<file path="src/rtl/mem_stage_if.sv">
// Data-memory req/ack bus between the memory stage (master) and the memory (slave).
interface mem_stage_if;
  logic        req;
  logic        wr;
  logic [31:0] addr;
  logic [31:0] wdata;
  logic [3:0]  be;
  logic [31:0] rdata;
  logic        ack;

  modport master (output req, wr, addr, wdata, be, input rdata, ack);
  modport slave  (input req, wr, addr, wdata, be, output rdata, ack);
endinterface

</file>
<file path="src/rtl/mem_stage.sv">
// Pipeline memory stage: issues loads/stores on a req/ack bus, aligns load data, feeds MEM_WB.
// Zero-wait ops complete in the request cycle; a pending ack stalls upstream and bubbles MEM_WB.
module mem_stage #(
  parameter int TIMEOUT = 255
) (
  input  logic               clk,
  input  logic               rst,
  input  logic               ex_mem_valid,
  input  logic               ex_mem_regfile_re,
  input  logic               ex_mem_regfile_we,
  input  logic [4:0]         ex_mem_regfile_addr,
  input  logic [31:0]        ex_mem_alu_result,
  input  logic [31:0]        ex_mem_store_data,
  input  logic [3:0]         ex_mem_mem_op,
  mem_stage_if.master        dmem,
  output logic               mem_wb_regfile_re,
  output logic               mem_wb_regfile_we,
  output logic [4:0]         mem_wb_regfile_addr,
  output logic [31:0]        mem_wb_data,
  output logic               mem_stall,
  output logic               mem_misalign,
  output logic               mem_bus_err
);
  localparam int CW = $clog2(TIMEOUT + 1);
  localparam logic [3:0] OP_LB = 4'd1, OP_LBU = 4'd2, OP_LH = 4'd3, OP_LHU = 4'd4;
  localparam logic [3:0] OP_LW = 4'd5, OP_SB = 4'd6, OP_SH = 4'd7, OP_SW = 4'd8;

  typedef enum logic {IDLE, BUSY} state_t;

  state_t        state, state_nxt;
  logic [CW-1:0] cnt;
  logic [3:0]    r_op;
  logic [31:0]   r_addr, r_wdata;
  logic [3:0]    r_be;
  logic [4:0]    r_rd;
  logic          r_we, r_re;

  logic [3:0]    op;
  logic          is_mem, is_load, r_is_load, misalign;
  logic          req, capture, cnt_inc;

  function automatic logic [3:0] lane_be(input logic [3:0] o, input logic [1:0] a);
    case (o)
      OP_LB, OP_LBU, OP_SB: lane_be = 4'b0001 << a;
      OP_LH, OP_LHU, OP_SH: lane_be = a[1] ? 4'b1100 : 4'b0011;
      default:              lane_be = 4'b1111;
    endcase
  endfunction

  function automatic logic [31:0] st_data(input logic [3:0] o, input logic [31:0] d);
    case (o)
      OP_SB:   st_data = {4{d[7:0]}};
      OP_SH:   st_data = {2{d[15:0]}};
      default: st_data = d;
    endcase
  endfunction

  function automatic logic [31:0] ld_align(input logic [3:0] o, input logic [1:0] a,
                                           input logic [31:0] d);
    logic [31:0] sh;
    sh = d >> {a, 3'b000};
    case (o)
      OP_LB:   ld_align = {{24{sh[7]}}, sh[7:0]};
      OP_LBU:  ld_align = {24'h0, sh[7:0]};
      OP_LH:   ld_align = {{16{sh[15]}}, sh[15:0]};
      OP_LHU:  ld_align = {16'h0, sh[15:0]};
      default: ld_align = d;
    endcase
  endfunction

  // Invalid slots behave exactly like a non-memory op.
  assign op        = ex_mem_valid ? ex_mem_mem_op : 4'd0;
  assign is_mem    = (op >= OP_LB) && (op <= OP_SW);
  assign is_load   = (op >= OP_LB) && (op <= OP_LW);
  assign r_is_load = (r_op >= OP_LB) && (r_op <= OP_LW);
  assign misalign  = (((op == OP_LH) || (op == OP_LHU) || (op == OP_SH)) && ex_mem_alu_result[0])
                   || (((op == OP_LW) || (op == OP_SW)) && (ex_mem_alu_result[1:0] != 2'b00));

  // Bus fields are zero whenever no request is up, which also covers reset.
  always_comb begin
    dmem.req   = req;
    dmem.wr    = 1'b0;
    dmem.addr  = '0;
    dmem.wdata = '0;
    dmem.be    = '0;
    if (req) begin
      if (state == BUSY) begin
        dmem.wr    = r_op >= OP_SB;
        dmem.addr  = {r_addr[31:2], 2'b00};
        dmem.wdata = r_wdata;
        dmem.be    = r_be;
      end else begin
        dmem.wr    = op >= OP_SB;
        dmem.addr  = {ex_mem_alu_result[31:2], 2'b00};
        dmem.wdata = st_data(op, ex_mem_store_data);
        dmem.be    = lane_be(op, ex_mem_alu_result[1:0]);
      end
    end
  end

  always_comb begin
    state_nxt           = state;
    req                 = 1'b0;
    capture             = 1'b0;
    cnt_inc             = 1'b0;
    mem_stall           = 1'b0;
    mem_misalign        = 1'b0;
    mem_bus_err         = 1'b0;
    mem_wb_regfile_re   = 1'b0;
    mem_wb_regfile_we   = 1'b0;
    mem_wb_regfile_addr = '0;
    mem_wb_data         = '0;
    if (!rst) begin
      case (state)
        IDLE: begin
          mem_wb_regfile_re   = ex_mem_regfile_re;
          mem_wb_regfile_addr = ex_mem_regfile_addr;
          mem_wb_data         = ex_mem_alu_result;
          if (!is_mem) begin
            mem_wb_regfile_we = ex_mem_regfile_we & ex_mem_valid;
          end else if (misalign) begin
            mem_misalign = 1'b1;
          end else begin
            req = 1'b1;
            if (dmem.ack) begin
              mem_wb_regfile_we = is_load & ex_mem_regfile_we;
              if (is_load) mem_wb_data = ld_align(op, ex_mem_alu_result[1:0], dmem.rdata);
            end else begin
              mem_stall           = 1'b1;
              mem_wb_regfile_re   = 1'b0;
              mem_wb_regfile_addr = '0;
              mem_wb_data         = '0;
              capture             = 1'b1;
              state_nxt           = BUSY;
            end
          end
        end
        BUSY: begin
          // An ack arriving on the timeout cycle still completes the transfer.
          if (dmem.ack) begin
            req                 = 1'b1;
            mem_wb_regfile_re   = r_re;
            mem_wb_regfile_we   = r_is_load & r_we;
            mem_wb_regfile_addr = r_rd;
            mem_wb_data         = r_is_load ? ld_align(r_op, r_addr[1:0], dmem.rdata) : r_addr;
            state_nxt           = IDLE;
          end else if (cnt == CW'(TIMEOUT - 1)) begin
            mem_bus_err = 1'b1;
            state_nxt   = IDLE;
          end else begin
            req       = 1'b1;
            mem_stall = 1'b1;
            cnt_inc   = 1'b1;
          end
        end
        default: state_nxt = IDLE;
      endcase
    end
  end

  always_ff @(posedge clk) begin
    if (rst) begin
      state   <= IDLE;
      cnt     <= '0;
      r_op    <= '0;
      r_addr  <= '0;
      r_wdata <= '0;
      r_be    <= '0;
      r_rd    <= '0;
      r_we    <= 1'b0;
      r_re    <= 1'b0;
    end else begin
      state <= state_nxt;
      if (capture) begin
        cnt     <= '0;
        r_op    <= op;
        r_addr  <= ex_mem_alu_result;
        r_wdata <= st_data(op, ex_mem_store_data);
        r_be    <= lane_be(op, ex_mem_alu_result[1:0]);
        r_rd    <= ex_mem_regfile_addr;
        r_we    <= ex_mem_regfile_we;
        r_re    <= ex_mem_regfile_re;
      end else if (cnt_inc) begin
        cnt <= cnt + 1'b1;
      end
    end
  end
endmodule

</file>
<file path="src/flat_wrapper.sv">
// flat-port wrapper written by rule: the top's interface ports become plain ports
module mem_stage_flat 
#(
  parameter int TIMEOUT = 255
)
  (clk, rst, ex_mem_valid, ex_mem_regfile_re, ex_mem_regfile_we, ex_mem_regfile_addr, ex_mem_alu_result, ex_mem_store_data, ex_mem_mem_op, mem_wb_regfile_re, mem_wb_regfile_we, mem_wb_regfile_addr, mem_wb_data, mem_stall, mem_misalign, mem_bus_err, dmem_req, dmem_wr, dmem_addr, dmem_wdata, dmem_be, dmem_rdata, dmem_ack);
  mem_stage_if dmem_i ();
  input  logic clk;
  input  logic rst;
  input  logic ex_mem_valid;
  input  logic ex_mem_regfile_re;
  input  logic ex_mem_regfile_we;
  input  logic [4:0] ex_mem_regfile_addr;
  input  logic [31:0] ex_mem_alu_result;
  input  logic [31:0] ex_mem_store_data;
  input  logic [3:0] ex_mem_mem_op;
  output logic mem_wb_regfile_re;
  output logic mem_wb_regfile_we;
  output logic [4:0] mem_wb_regfile_addr;
  output logic [31:0] mem_wb_data;
  output logic mem_stall;
  output logic mem_misalign;
  output logic mem_bus_err;
  output wire logic [$bits(dmem_i.req)-1:0] dmem_req;
  output wire logic [$bits(dmem_i.wr)-1:0] dmem_wr;
  output wire logic [$bits(dmem_i.addr)-1:0] dmem_addr;
  output wire logic [$bits(dmem_i.wdata)-1:0] dmem_wdata;
  output wire logic [$bits(dmem_i.be)-1:0] dmem_be;
  input wire logic [$bits(dmem_i.rdata)-1:0] dmem_rdata;
  input wire logic [$bits(dmem_i.ack)-1:0] dmem_ack;
  assign dmem_req = dmem_i.req;
  assign dmem_wr = dmem_i.wr;
  assign dmem_addr = dmem_i.addr;
  assign dmem_wdata = dmem_i.wdata;
  assign dmem_be = dmem_i.be;
  assign dmem_i.rdata = dmem_rdata;
  assign dmem_i.ack = dmem_ack;
  mem_stage #(.TIMEOUT(TIMEOUT)) u_core (.clk(clk), .rst(rst), .ex_mem_valid(ex_mem_valid), .ex_mem_regfile_re(ex_mem_regfile_re), .ex_mem_regfile_we(ex_mem_regfile_we), .ex_mem_regfile_addr(ex_mem_regfile_addr), .ex_mem_alu_result(ex_mem_alu_result), .ex_mem_store_data(ex_mem_store_data), .ex_mem_mem_op(ex_mem_mem_op), .dmem(dmem_i), .mem_wb_regfile_re(mem_wb_regfile_re), .mem_wb_regfile_we(mem_wb_regfile_we), .mem_wb_regfile_addr(mem_wb_regfile_addr), .mem_wb_data(mem_wb_data), .mem_stall(mem_stall), .mem_misalign(mem_misalign), .mem_bus_err(mem_bus_err));
endmodule
</file>
<file path="config.mk">
export PLATFORM = asap7
export DESIGN_NAME = mem_stage_flat
export DESIGN_NICKNAME = d
export VERILOG_FILES = /design/src/rtl/mem_stage_if.sv /design/src/rtl/mem_stage.sv /design/src/flat_wrapper.sv
export SDC_FILE = /design/constraint.sdc
export NUM_CORES = 1
export LEC_CHECK = 0
export ABC_AREA = 1
export ABC_CLOCK_PERIOD_IN_PS = 450
export CAP_MARGIN = 20
export CORE_UTILIZATION = 29
export CORNER = BC
export CTS_BUF_LIST = BUFx2_ASAP7_75t_R
export DETAILED_ROUTE_END_ITERATION = 10
export DONT_BUFFER_PORTS = 1
export SLEW_MARGIN = 10
export SYNTH_ARGS = -nofsm -noshare
export SYNTH_HDL_FRONTEND = slang
export SYNTH_SLANG_ARGS = --single-unit
export TNS_END_PERCENT = 1
</file>
<file path="constraint.sdc">
# times in ps, capacitances in fF
create_clock -name clk -period 450 [get_ports clk]
set_input_delay 22.5 -clock clk [delete_from_list [all_inputs] [get_ports clk]]
set_output_delay 22.5 -clock clk [all_outputs]
set_load 1 [all_outputs]
</file>
# Yosys cells after proc, flatten, opt, wreduce, memory -nomap -nowiden
# Cells that the tools add are included.
# classes
n_addsub,1
n_lt_le_gt_ge,7
n_eq_ne,13
shifts,3
n_mux,64
bitwise,4
reduce_logical,13
# ops
cell,n
$mux 32,11
$pmux 32 s4,2
$pmux 32 s2,2
$shr 32x5->16,2
$mux 1,34
$mux 5,5
$eq 4x3->1 const B,5
$eq 4x2->1 const B,4
$mux 4,4
$pmux 5 s2,1
$add 8x1->8 const B,1
$eq 4x1->1 const B,2
$eq 8x8->1 const B,1
$ge 4x1->1 const B,2
$ge 4x3->1 const B,2
$le 4x3->1 const B,2
$pmux 1 s2,4
$pmux 4 s2,1
$reduce_or 3->1,2
$logic_and 1x1->1,5
$eq 4x4->1 const B,1
$le 4x4->1 const B,1
$logic_or 1x1->1,4
$shl 1x2->4 const A,1
other kinds (4),6
# word_totals
ff_bits,88
in_bits,111
output_inout_bits,112
word_cells,114

# Logic depth before layout (Yosys ltp)
# Gate-level depths: netlist of the first run.
# depth
depth_word,11
ltp_mapped,13
ltp_nobuf,11

# Worst setup path after synthesis of the first run
# No wires, ideal clock.
# synth_timing
path_type,register to output
from,reg u_core.r_addr[1]
to,out mem_wb_data[22]
t_arrival_ps,236.9
t_required_ps,427.5
path_slack_ps,190.6
stages_incl_launch_ff,11
n_path_buf,3
path_cell_list,DFFHQNx1 -> BUFx2 -> INVx1 -> NOR2x1 -> BUFx2 -> AO22x1 -> OAI21x1 -> NAND2x1 -> BUFx3 -> OAI21x1 -> AOI21x1
# synth_via
elab_chain_len,6
# synth_rtl
item,line_no,rtl
"start, declared",mem_stage.sv:33,"logic [31:0] r_addr, r_wdata;"
"start signal, assigned",mem_stage.sv:177,r_addr <= ex_mem_alu_result;
$shr 32x5->16,mem_stage.sv:61,"sh = d >> {a, 3'b000};"
$pmux 32 s4,mem_stage.sv:62,case (o)
$mux 32,mem_stage.sv:145,"mem_wb_data = r_is_load ? ld_align(r_op, r_addr[1:0], dmem.rdata) : r_addr;"
$mux 32,mem_stage.sv:140,if (dmem.ack) begin
$pmux 32 s2,mem_stage.sv:114,case (state)
$mux 32,mem_stage.sv:113,if (!rst) begin
"end, declared",flat_wrapper.sv:20,output logic [31:0] mem_wb_data;
# Every way passes these cells.

# Worst setup path after layout of the first run
# layout_timing
from,reg u_core.state
to,out mem_wb_data[6]
# layout_via
elab_chain_len,3
# layout_rtl
item,line_no,rtl
"start, declared",mem_stage.sv:30,"state_t state, state_nxt;"
"start signal, assigned",mem_stage.sv:173,state <= state_nxt;
$not 1->1,mem_stage.sv:114,
$pmux 32 s2 *,mem_stage.sv:114,
$mux 32 *,mem_stage.sv:113,
# Every way passes the cells marked *; elsewhere a longest branch is shown, timed or not.

==> results of run 1 <==
## metrics by stage
stage          util (%)  setup WS, ps  cell area (um^2)
2_1_floorplan         -           191               133
3_3_place_gp       29.1          93.8               131
4_1_cts            33.6          34.6               151
3_5_place_dp       29.1          94.7               131
6_report           33.8          39.0               152
5_1_grt            33.8          16.0               152
## metal layers
| layer | wire (um) | vias up | global-route usage [%] |
|---|---|---|---|
| M7 | 0 | - | 0 |
| M6 | 7 | 0 | 0.112 |
| M5 | 157 | 4 | 2.16 |
| M4 | 552 | 138 | 4.68 |
| M3 | 2050 | 811 | 18.6 |
| M2 | 1520 | 6321 | 19.7 |
| M1 | - | 4401 | - |
## power breakdown
| part | internal [W] | switching, W | total, W | leakage [nW] |
|---|---|---|---|---|
| clock network | 0.0000438 | 0.000135 | 0.000179 | 1.01 |
| logic | 0.000176 | 0.000250 | 0.000426 | 71.1 |
| registers | 0.000320 | 0.0000172 | 0.000337 | 14.5 |
| total | 0.000539 | 0.000403 | 0.000942 | 86.6 |
## cell families after synthesis
kind of cell,count (synthesis)
buffers and inverters,216
XOR/XNOR,7
AND/OR/NAND/NOR,418
AO/OA/AOI/OAI,468
other,1
flip-flops,88
## path summary, 6_finish.rpt
check                                       start                               to  slack, ps  cells after the start
setup / recovery             u_core.state$_DFF_P_                   mem_wb_data[6]         39                      6
hold / removal               ex_mem_store_data[8]   u_core.r_wdata[8]$_SDFFE_PP0P_          6                      5
hold reg to reg   u_core.r_wdata[23]$_SDFFE_PP0P_  u_core.r_wdata[23]$_SDFFE_PP0P_         35                      1
setup reg to reg             u_core.state$_DFF_P_  u_core.r_wdata[22]$_SDFFE_PP0P_        117                      7
## cell usage after synthesis
library cell and n:
BUFx6f 6, OAI21x1 121, AOI221x1 1, INVx3 2, AND4x1 1, AO221x1 9
AOI21x1 77, NAND2x1 70, AND3x1 38, NOR3x2 1, XOR2x2 7, DFFHQNx1 88
NAND2x2 7, NOR2x2 17, BUFx3 18, NOR3x1 5, BUFx2 65, AO21x1 121
AOI22x1 6, INVx2 3, NOR2x1 205, INVx1 120, OAI22x1 69, AND2x4 1
AND2x2 60, BUFx12f 1, OR4x1 2, BUFx5 1, AO22x1 11, NAND3x2 1
OR5x1 1, OA22x2 1, OA21x2 52, TIELOx1 1, NAND3x1 8, AND5x1 1
## worst max-delay path: stages, from the launching register on
cell and delay [ps]:
DFFHQNx2 83, INVx2 58, AND3x1 56, INVx1 57, AO21x1 28, AO21x1 17
NAND2x1 12
## flip-flops by register name, summed over array words and instances (netlist names)
signal / flops
u_core.r_op: 4
u_core.cnt: 8
u_core.r_addr: 32
u_core.r_rd: 5
u_core.r_we: 1
u_core.state: 1
u_core.r_be: 4
u_core.r_wdata: 32
u_core.r_re: 1
## final cells by class
class,count,area [um^2]
Tie cell,2,0.0875
Fill cell,2224,297
Timing Repair Buffer,271,20.1
Sequential cell,88,25.7
Clock buffer,9,0.656
Inverter,125,5.58
Tap cell,156,4.55
Clock inverter,7,1.40
Multi-Input combinational cell,893,93.6
==> metrics.md, run 1 <==
| Metric | Value |
|---|---|
| Outcome | `finished, final reports clean` |
| Compound-Gate Fraction of Synth Area | `40.0%` |
| Vias/cell | `7.53` |
| First-pass GRT wire length | `6250 um` |
| # DRC | `0` |
| Worst Path Arrival | `388 ps` |
| # diodes | `0` |
| # nets final | `1501` |
| Cell variety after synth | `36` |
| Drt wl/cell | `2.76 um` |
| Req. time, crit path | `428 ps` |
| Final min period | `411 ps` |
| Ratio of cells with drive above 1 in the final layout | `31.6%` |
| Critical path class | `flop to primary output` |
| CTS HTree Levels | `3` |
| I/O Pins | `223` |
| Worst-path clk slew | `41 ps` |
| All-Layer GR Usage | `9.27%` |
| Final worst-path cycle share | `91.3%` |
| Clock skew | `6.64 ps` |
| Setup violators final | `0` |
| CP Launch Type | `flop` |
| Synth Area per Inst | `0.111 um^2` |
| RSZ-0062 raised after global routing | `no` |
| Die width | `23.4 um` |
| Drt total wl | `4280 um` |
| Number of synthesized register bits | `88` |
| Clock sinks | `88` |
| # rows | `78` |
| Cell accounting for the most synthesized area | `DFFHQNx1` |
| Post-Synthesis Cells | `1198` |
| Synth top area share | `19.4%` |
| Sequential area share after synthesis | `19.4%` |
| PD cells | `6210 nW/um^2` |
| Critical Path End Type | `primary output` |
| Clock buffer count from CTS | `9` |
| DRT Pass-1 Iters | `4` |
| Max-cap violations | `0` |
| Placed Cells | `1278` |
| Setup TNS | `0 ps` |
| Initial core utilization | `29.5%` |
| # port buffers | `0` |
| Antenna-violating nets left | `0` |
| HP Class | `input port to flop` |
| Max VDD drop | `1.93 mV` |
| RePlAce Congestion | `0.587` |
| Slew Viols, Final | `0` |
| Syn. warnings | `1` |
| Slew HR | `40.7%` |
| Max FO, Critical Path | `24` |
| Dpl hpwl | `3140 um` |
| Most frequent cells in the layout | `BUFx2 (266), NOR2x1 (205), OAI21x1 (121), AO21x1 (121), INVx1 (119)` |
| Adder-cell share of the synthesized area | `0%` |
| Lkg Pwr | `86.6 nW` |
| Tot Pwr | `0.000942 W` |
| XOR/XNOR Fraction of Synth Area | `0.847%` |
| Worst skew pair latency | `58 ps` |
| Die height | `23.4 um` |
| Die ar. | `546 um^2` |
| Maximum clock frequency | `2.43 GHz` |
| Non-filler cells in the finished layout | `1551` |
| CTS tree | `built` |
| Area of the core | `449 um^2` |
| Mapped cell area | `132 um^2` |
| Most common cell after layout, fill and taps aside | `BUFx2` |
| Final hold slack | `6.09 ps` |
| Largest net degree at the start of global routing | `58` |
| Post-synthesis simple-gate area fraction | `29.8%` |
| Grt total ovfl | `0` |
| Vias | `11700` |
| Drt first-iter violations | `186` |
| Clock tree buffer depth | `2` |
| Hold Fails Final Rpt | `0` |
| Largest family of logic cells by synthesized area | `compound AO/OA/AOI/OAI gates` |
| Worst-margin pin slew | `190 ps` |
| Root Driver | `BUFx2` |
| Post-CTS Setup Bufs | `0` |
| Post-CTS resize count | `0` |
| Area grow syn2layout | `14.5%` |
| Cts hold-fix bufs | `248` |
| Vias in the first global route | `10700` |
| Top cells by area, synth | `DFFHQNx1 (19%), NOR2x1 (14%), OAI21x1 (11%), AO21x1 (8.0%), OAI22x1 (7.6%)` |
Power figures use the tool's default switching activity.
==> run 2, diff against run 1 <==
--- a/config.mk
+++ b/config.mk
@@ -6,13 +6,15 @@
 export NUM_CORES = 1
 export LEC_CHECK = 0
 export ABC_AREA = 1
-export ABC_CLOCK_PERIOD_IN_PS = 450
+export ABC_CLOCK_PERIOD_IN_PS = 490
 export CAP_MARGIN = 20
+export CORE_ASPECT_RATIO = 1.5
 export CORE_UTILIZATION = 29
 export CORNER = BC
 export CTS_BUF_LIST = BUFx2_ASAP7_75t_R
 export DETAILED_ROUTE_END_ITERATION = 10
 export DONT_BUFFER_PORTS = 1
+export REMOVE_ABC_BUFFERS = 1
 export SLEW_MARGIN = 10
 export SYNTH_ARGS = -nofsm -noshare
 export SYNTH_HDL_FRONTEND = slang
==> constraint.sdc (replaced) <==
# times in ps, capacitances in fF
create_clock -name clk -period 490 [get_ports clk]
set_input_delay 24.5 -clock clk [delete_from_list [all_inputs] [get_ports clk]]
set_output_delay 24.5 -clock clk [all_outputs]
set_load 1 [all_outputs]
==> run 2 against run 1 <==
  * Combinational power decreased by 8.9%
  * Clock skew decreased by 2.6 ps
  * Worst setup slack improved by 44 ps
  * Global-route usage about the same
  * Sequential power decreased by 8.9%
  * Clock power decreased by 18%
  * Final area decreased by 1.1%
  * Register-to-register slack improved by 77 ps
  * Wire length decreased by 0.19%
  * Clock-buffer cell count increased by 2
  * Non-clock buffer count decreased by 28
  * Critical path depth increased by 3
==> metrics.md, run 2 (synthesis results as in run 1) <==
| Metric | Value |
|---|---|
| Outcome | `finished, final reports clean` |
| Hold Crit Endpoint | `u_core.r_addr[10]$_SDFFE_PP0P_` |
| Seq pwr share | `36.5% (+0.7 points)` |
| Post-route setup slack | `82.7 ps (+43.6 ps)` |
| Vias in the first global route | `10700 (-0.76%)` |
| All-Layer GR Usage | `9.30% (+0.035 points)` |
| WL M2 | `1420 um (-6.5%)` |
| M4 routed WL | `495 um (-10%)` |
| Crit path largest cell delay | `73 ps (-10 ps)` |
| CP dominant cell by count | `AO21x1` |
| RSZ-0062 raised after global routing | `no` |
| Clock sinks | `88 (unchanged)` |
| Post-CTS Setup Bufs | `0 (unchanged)` |
| Clock tree buffer depth | `2 (unchanged)` |
| Clock skew | `4.02 ps (-2.61 ps)` |
| CTS HTree Levels | `3 (unchanged)` |
| Setup TNS | `0 ps (unchanged)` |
| # DRC | `0 (unchanged)` |
| HP Class | `input port to flop` |
| Post-route cell area | `150 um^2 (-1.1%)` |
| CTS tree | `built` |
| Internal Power | `0.000488 W (-9.4%)` |
| Switching Share | `41.9% (-0.82 points)` |
| # diodes | `0 (unchanged)` |
| Root Driver | `BUFx2` |
| Drt total wl | `4270 um (-0.19%)` |
| Top flop regs | `u_core.r_addr (32), u_core.r_wdata (32), u_core.cnt (8)` |
| DRT Pass-1 Iters | `4 (unchanged)` |
| Vias/cell | `7.33 (-2.6%)` |
| Max FO, Critical Path | `37 (+54%)` |
| Critical Path End Type | `primary output` |
| Reg-to-reg critical path startpoint | `u_core.state$_DFF_P_` |
| Clock buffer count from CTS | `9 (unchanged)` |
| Most common cell after layout, fill and taps aside | `BUFx2` |
| # nets final | `1473 (-1.9%)` |
| Maximum clock frequency | `2.46 GHz` |
| Dpl cell area | `132 um^2 (+0.87%)` |
| # port buffers | `0 (unchanged)` |
| Lkg Pwr | `85.2 nW (-1.6%)` |
| Worst Path Arrival | `383 ps (-6 ps)` |
| Initial core utilization | `29.4% (-0.097 points)` |
| CP Cell Sequence | `INVx1, AO21x1, AO21x1, BUFx3, INVx1, NAND2x1, OAI21x1, AO21x1, NAND2x1` |
| CP Launch Type | `flop` |
| Vias | `11400 (-2.1%)` |
| Area of the core | `451 um^2 (+0.33%)` |
| Worst skew pair latency | `54 ps (-4 ps)` |
| Capturing point of the worst reg2reg path | `u_core.r_be[0]$_SDFFE_PP0P_` |
| Sw power | `0.000353 W (-12%)` |
| Most frequent cells in the layout | `BUFx2 (241), NOR2x1 (205), OAI21x1 (121), AO21x1 (121), INVx1 (119)` |
| Worst-margin pin slew | `194 ps (+4.31 ps)` |
| Setup violators final | `0 (unchanged)` |
| Comb pwr share | `46.2% (+0.9 points)` |
| Final worst-path cycle share | `83.1%` |
| Die width | `19.5 um (-17%)` |
| I/O Pins | `223 (unchanged)` |
| Hold Fails Final Rpt | `0 (unchanged)` |
| WL M3 | `2170 um (+6.1%)` |
| Slew Viols, Final | `0 (unchanged)` |
| Ratio of cells with drive above 1 in the final layout | `30.2% (-1.4 points)` |
| Slew HR | `39.4% (-1.3 points)` |
| Hold depth | `5 (unchanged)` |
| Worst reg2reg setup slack | `195 ps (+77 ps)` |
| Critical path class | `flop to primary output` |
| Req. time, crit path | `466 ps (+38 ps)` |
| Grt total ovfl | `0 (unchanged)` |
| Area grow syn2layout | `13.3%` |
| First-pass GRT wire length | `6180 um (-1.1%)` |
| Largest net degree at the start of global routing | `80 (+38%)` |
| Dpl hpwl | `3090 um (-1.4%)` |
| RePlAce Congestion | `0.606 (+3.2%)` |
| Die height | `28.2 um (+21%)` |
| Clock power frac | `17.3% (-1.7 points)` |
| Antenna-violating nets left | `0 (unchanged)` |
| Max VDD drop | `1.24 mV (-36%)` |
| # rows | `96 (+23%)` |
| Drt wl/cell | `2.74 um (-0.70%)` |
| Max-cap violations | `0 (unchanged)` |
| Final min period | `407 ps` |
| Drt first-iter violations | `160 (-14%)` |
| Die ar. | `548 um^2 (+0.32%)` |
| Worst path slowest cell | `INVx1` |
| PD cells | `5610 nW/um^2 (-9.7%)` |
| Hold path startpoint | `ex_mem_alu_result[10]` |
| FF-to-FF path depth | `6 (-1)` |
| Worst-path clk slew | `35 ps (-6 ps)` |
| Pre-CTS setup slack | `126 ps (+31.7 ps)` |
## run 2: cell types whose count changed in the layout (fill, tap and decap cells not counted)
| cell | before | now |
|---|---|---|
| BUFx6f | 3 | 6 |
| INVx4 | 1 | 0 |
| INVx2 | 4 | 6 |
| CKINVDCx5p33 | 1 | 0 |
| BUFx3 | 11 | 7 |
| CKINVDCx6p67 | 2 | 0 |
| BUFx2 | 266 | 241 |
## run 2: worst max path at each step
stage / start / slack [ps] / to / depth (start not counted)
global placement: ex_mem_mem_op[2] / 130 / dmem_wdata[15] / 11
detailed placement: ex_mem_mem_op[3] / 126 / dmem_wdata[12] / 11
global route: u_core.r_op[2]$_SDFFE_PP0P_ / 59 / mem_wb_data[10] / 9
finish: u_core.r_op[2]$_SDFFE_PP0P_ / 83 / mem_wb_data[10] / 9
CTS: u_core.r_op[2]$_SDFFE_PP0P_ / 79 / mem_wb_data[10] / 9
floorplan: u_core.state$_DFF_P_ / -442 / u_core.cnt[0]$_SDFFE_PP0P_ / 3
## run 2: timing repair
item	CTS	global route
hold buffers	223	7
endpoints found under the hold margin	78	6
resized for setup	0	0
## run 2: stage by stage
step	hold WS [ps]	total power (W)	utilization, %	std cells
after floorplan	25.9	0.000634	-	1108
final	7.02	0.000841	33.3	1559
after CTS	0.0584	0.000844	33.2	1552
after global placement	26.3	0.000659	29.3	1313
after detailed placement	26.4	0.000660	29.3	1313
after global routing	0.466	0.000873	33.3	1559
## run 2: layout make-up
cell class,count,area [um^2]
clock inverter,5,0.408
tap,192,5.60
multi-input combinational,893,93.6
timing repair buffer,243,18.3
tie,2,0.0875
clock buffer,11,0.802
fill,2218,301
sequential,88,25.7
inverter,125,5.58
## run 2: power groups by stage
stage	Sequential [W]	Clock (W)	Combinational (W)
2_1_floorplan	0.000321	0	0.000313
3_3_place_gp	0.000317	0	0.000342
3_5_place_dp	0.000317	0	0.000343
4_1_cts	0.000307	0.000150	0.000387
5_1_grt	0.000308	0.000159	0.000406
6_report	0.000307	0.000146	0.000388
## run 2: per-layer routing
metal / share of wire (%) / GRT usage (%) / up-vias
M4: 12 / 4.30 / 146
M6: 0 / 0 / 0
M5: 4.4 / 3.09 / 0
M7: 0 / 0 / -
M3: 51 / 20.2 / 762
M1: - / - / 4344
M2: 33 / 17.5 / 6175
## run 2: critical path: cells and delay by family (launching register included)
family / cells / cell delay (ps)
flops: 1 / 53
simple gates: 2 / 79
buf+inv: 3 / 123
compound gates: 4 / 60
==> run 3, diff against run 2 <==
--- a/config.mk
+++ b/config.mk
@@ -5,8 +5,8 @@
 export SDC_FILE = /design/constraint.sdc
 export NUM_CORES = 1
 export LEC_CHECK = 0
-export ABC_AREA = 1
-export ABC_CLOCK_PERIOD_IN_PS = 490
+export ABC_AREA = 0
+export ABC_CLOCK_PERIOD_IN_PS = 425
 export CAP_MARGIN = 20
 export CORE_ASPECT_RATIO = 1.5
 export CORE_UTILIZATION = 29
==> constraint.sdc (replaced) <==
# times in ps, capacitances in fF
create_clock -name clk -period 425 [get_ports clk]
set_input_delay 21.25 -clock clk [delete_from_list [all_inputs] [get_ports clk]]
set_output_delay 21.25 -clock clk [all_outputs]
set_load 1 [all_outputs]
==> run 3 against run 2 <==
  * Sequential share of layout area increased by 2.0 points
  * Global-route usage increased by 0.49 points
  * Worst setup slack got worse by 17 ps
  * Largest cell class unchanged
==> metrics.md, run 3 <==
| Metric | Value |
|---|---|
| XOR/XNOR Fraction of Synth Area | `0.554% (-0.29 points)` |
| Number of synthesized register bits | `88 (unchanged)` |
| Dpl hpwl | `2740 um (-11%)` |
| Setup violators final | `0 (unchanged)` |
| Req. time, crit path | `404 ps (-62 ps)` |
| Final hold slack | `4.60 ps (-2.42 ps)` |
| Lkg Pwr | `84.0 nW (-1.4%)` |
| Post-Synthesis Cells | `999 (-17%)` |
| Cts hold-fix bufs | `224 (+0.45%)` |
| Area grow syn2layout | `15.7%` |
| All-Layer GR Usage | `9.79% (+0.49 points)` |
| Worst path depth | `8 (-1)` |
| Most frequent cells in the layout | `BUFx2 (262), NAND2x1 (157), OA211x2 (112), AO21x1 (89), DFFHQNx1 (88)` |
| I/O Pins | `223 (unchanged)` |
| Largest net degree at the start of global routing | `72 (-10%)` |
| Die ar. | `485 um^2 (-12%)` |
| Vias/cell | `8.12 (+11%)` |
| Worst reg2reg setup slack | `132 ps (-63 ps)` |
| Clock tree buffer depth | `2 (unchanged)` |
| Cell variety after synth | `40 (+11%)` |
| # rows | `90 (-6.3%)` |
| Hold Fails Final Rpt | `0 (unchanged)` |
| Fill cells | `1884 (-15%)` |
| Worst Path Arrival | `338 ps (-44 ps)` |
| Crit path largest cell delay | `56 ps (-17 ps)` |
| Reg-to-reg critical path startpoint | `u_core.state$_DFF_P_` |
| Main synth FF type | `DFFHQNx1` |
| Critical path class | `flop to primary output` |
| Worst-path clk slew | `38 ps (+3 ps)` |
| # nets final | `1290 (-12%)` |
| Die height | `26.5 um (-6.0%)` |
| RSZ-0062 raised after global routing | `no` |
| Cell accounting for the most synthesized area | `DFFHQNx1` |
| Ratio of cells with drive above 1 in the final layout | `46.8% (+17 points)` |
| Switching Share | `34.9% (-7.0 points)` |
| Capturing point of the worst reg2reg path | `u_core.r_wdata[6]$_SDFFE_PP0P_` |
| Tot Pwr | `0.000803 W (-4.6%)` |
| Worst skew pair latency | `54 ps (about the same)` |
| Clock power frac | `20.3% (+3.0 points)` |
| Max FO, Critical Path | `19 (-49%)` |
| First-pass GRT wire length | `5880 um (-5.0%)` |
| Dpl cell area | `114 um^2 (-13%)` |
| Slew Viols, Final | `0 (unchanged)` |
| Compound-Gate Fraction of Synth Area | `43.7% (+3.7 points)` |
| Family with the most delay on the worst path | `compound AO/OA/AOI/OAI gates` |
| # diodes | `0 (unchanged)` |
| Final min period | `360 ps` |
| Initial core utilization | `29.3% (-0.065 points)` |
| Post-synthesis async set-or-reset flop share | `0% (unchanged)` |
| Vias | `11100 (-3.1%)` |
| CP Launch Type | `flop` |
| Slew HR | `35.2% (-4.1 points)` |
| Outcome | `finished, final reports clean` |
| Final worst-path cycle share | `84.6%` |
| Largest family of logic cells by synthesized area | `compound AO/OA/AOI/OAI gates` |
| Clock sinks | `88 (unchanged)` |
| Antenna-violating nets left | `0 (unchanged)` |
| Max-cap violations | `0 (unchanged)` |
| RePlAce Congestion | `0.586 (-3.3%)` |
| Max VDD drop | `1.49 mV (+20%)` |
| Comb pwr share | `36.3% (-9.9 points)` |
| # port buffers | `0 (unchanged)` |
| Worst-margin pin slew | `207 ps (+13.3 ps)` |
| Most common cell in the netlist | `NAND2x1` |
| CP endpoint | `mem_wb_data[24]` |
| Worst path slowest cell | `AO32x1` |
| DRT Pass-1 Iters | `4 (unchanged)` |
| Critical Path End Type | `primary output` |
| Drt wl/cell | `3.01 um (+9.6%)` |
| CTS tree | `built` |
| Post-synthesis simple-gate area fraction | `24.5% (-5.3 points)` |
| Grt total ovfl | `0 (unchanged)` |
| PD cells | `5990 nW/um^2 (+6.8%)` |
| Adder-cell share of the synthesized area | `0% (unchanged)` |
| Hold path startpoint | `ex_mem_alu_result[0]` |
| Mapped cell area | `116 um^2 (-13%)` |
| Worst setup startpoint | `u_core.r_addr[0]$_SDFFE_PP0P_` |
| Hold depth | `4 (-1)` |
| Post-route cell area | `134 um^2 (-11%)` |
| Top flop regs | `u_core.r_addr (32), u_core.r_wdata (32), u_core.cnt (8)` |
| Sw power | `0.000280 W (-21%)` |
| Post-CTS Setup Bufs | `0 (unchanged)` |
| Drt first-iter violations | `269 (+68%)` |
| Synth top area share | `22.2% (+2.8 points)` |
| CTS HTree Levels | `3 (unchanged)` |
| HP Class | `input port to flop` |
| Die width | `18.3 um (-5.8%)` |
| Post-synth top cells | `NAND2x1 (157), OA211x2 (112), AO21x1 (89)` |
| Non-filler cells in the finished layout | `1364 (-13%)` |
| Drt total wl | `4100 um (-4.1%)` |
| Synth Area per Inst | `0.116 um^2 (+4.9%)` |
| Most common cell after layout, fill and taps aside | `BUFx2` |
| Root Driver | `BUFx2` |
| CP bufs+invs | `2 (-1)` |
| Placed Cells | `1095 (-17%)` |
| Clock skew | `4.47 ps (+0.452 ps)` |
| Area of the core | `395 um^2 (-12%)` |
| Syn. warnings | `1 (unchanged)` |
| Post-CTS resize count | `0 (unchanged)` |
| Seq pwr share | `43.4% (+6.9 points)` |
| # DRC | `0 (unchanged)` |
| CP Cell Sequence | `BUFx3, INVx1, AND2x2, AOI22x1, OR2x2, AO32x1, AOI221x1, OA21x2` |
| FF-to-FF path depth | `6 (unchanged)` |
| Top cells by area, synth | `DFFHQNx1 (22%), NAND2x1 (12%), OA211x2 (11%), OA21x2 (7.3%), AO21x1 (6.7%)` |
| Maximum clock frequency | `2.78 GHz` |
| Clock buffer count from CTS | `9 (unchanged)` |
| Sequential area share after synthesis | `22.2% (+2.8 points)` |
| Internal Power | `0.000523 W (+7.0%)` |
| Final core utilization | `33.9% (+0.65 points)` |
| Vias in the first global route | `10000 (-5.7%)` |
==> run 3: cell count changes in the layout (fill, tap and decap cells not counted), moves of 21 or more <==
| cell | delta |
|---|---|
| AO21x1 | -32 |
| AO221x1 | +24 |
| AOI21x1 | -62 |
| BUFx2 | +21 |
| INVx1 | -74 |
| NAND2x1 | +87 |
| NOR2x1 | -194 |
| OA211x2 | +112 |
| OA21x2 | +31 |
| OAI21x1 | -79 |
| OAI22x1 | -68 |
| OR3x1 | +40 |
==> run 3: power groups by stage <==
stage	logic (W)	clock network (W)	registers, W
2_1_floorplan	0.000229	0	0.000360
3_3_place_gp	0.000227	0	0.000360
3_5_place_dp	0.000229	0	0.000360
4_1_cts	0.000283	0.000167	0.000349
5_1_grt	0.000303	0.000174	0.000350
6_report	0.000291	0.000163	0.000349
==> run 3: per-stage QoR <==
stage,TNS [ps],setup slack (ps)
after global placement,0,135
after global routing,0,47.0
final,0,65.4
after floorplan,-47916,-457
after CTS,0,65.2
after detailed placement,0,134
==> run 3: tightest hold or removal path: stages <==
cell	delay (ps)
BUFx2	12
BUFx2	13
AO21x1	14
BUFx2	12
==> run 3: per-layer routing <==
metal  track usage (%)  up-vias  wire length [um]
M2                18.5     6021              1310
M7                   0        -                 0
M5                3.14        0               186
M3                21.7      874              2150
M6                   0        0                 0
M1                   -     4024                 -
M4                3.97      158               453
==> run 3: area by class of cell <==
class	count	area (um^2)	share of cell area, %
tie	2	0.0875	0.0653
multi-input combinational	762	79.7	59.4
clock buffer	9	0.656	0.489
inverter	49	2.23	1.66
clock inverter	7	0.496	0.370
timing repair buffer	267	20.0	14.9
tap	180	5.25	3.92
sequential	88	25.7	19.1
==> run 3: worst min path at each step <==
stage                                           endpoint  slack, ps
after global routing      u_core.r_wdata[0]$_SDFFE_PP0P_        0.5
after floorplan              u_core.r_be[0]$_SDFFE_PP0P_         17
after CTS                  u_core.r_addr[8]$_SDFFE_PP0P_        -14
after global placement    u_core.r_addr[16]$_SDFFE_PP0P_         25
after detailed placement  u_core.r_addr[21]$_SDFFE_PP0P_         25
final                      u_core.r_addr[0]$_SDFFE_PP0P_          5
==> run 3: logic make-up (layout without fill, tap and decap cells) <==
logic type                Yosys count  in the layout
and+or+nand+nor                   316            316
buffers and inverters             148            332
xor gates and xnor gates            4              4
DFF                                88             88
AOI/OAI and AO/OA                 442            442
other                               1              2
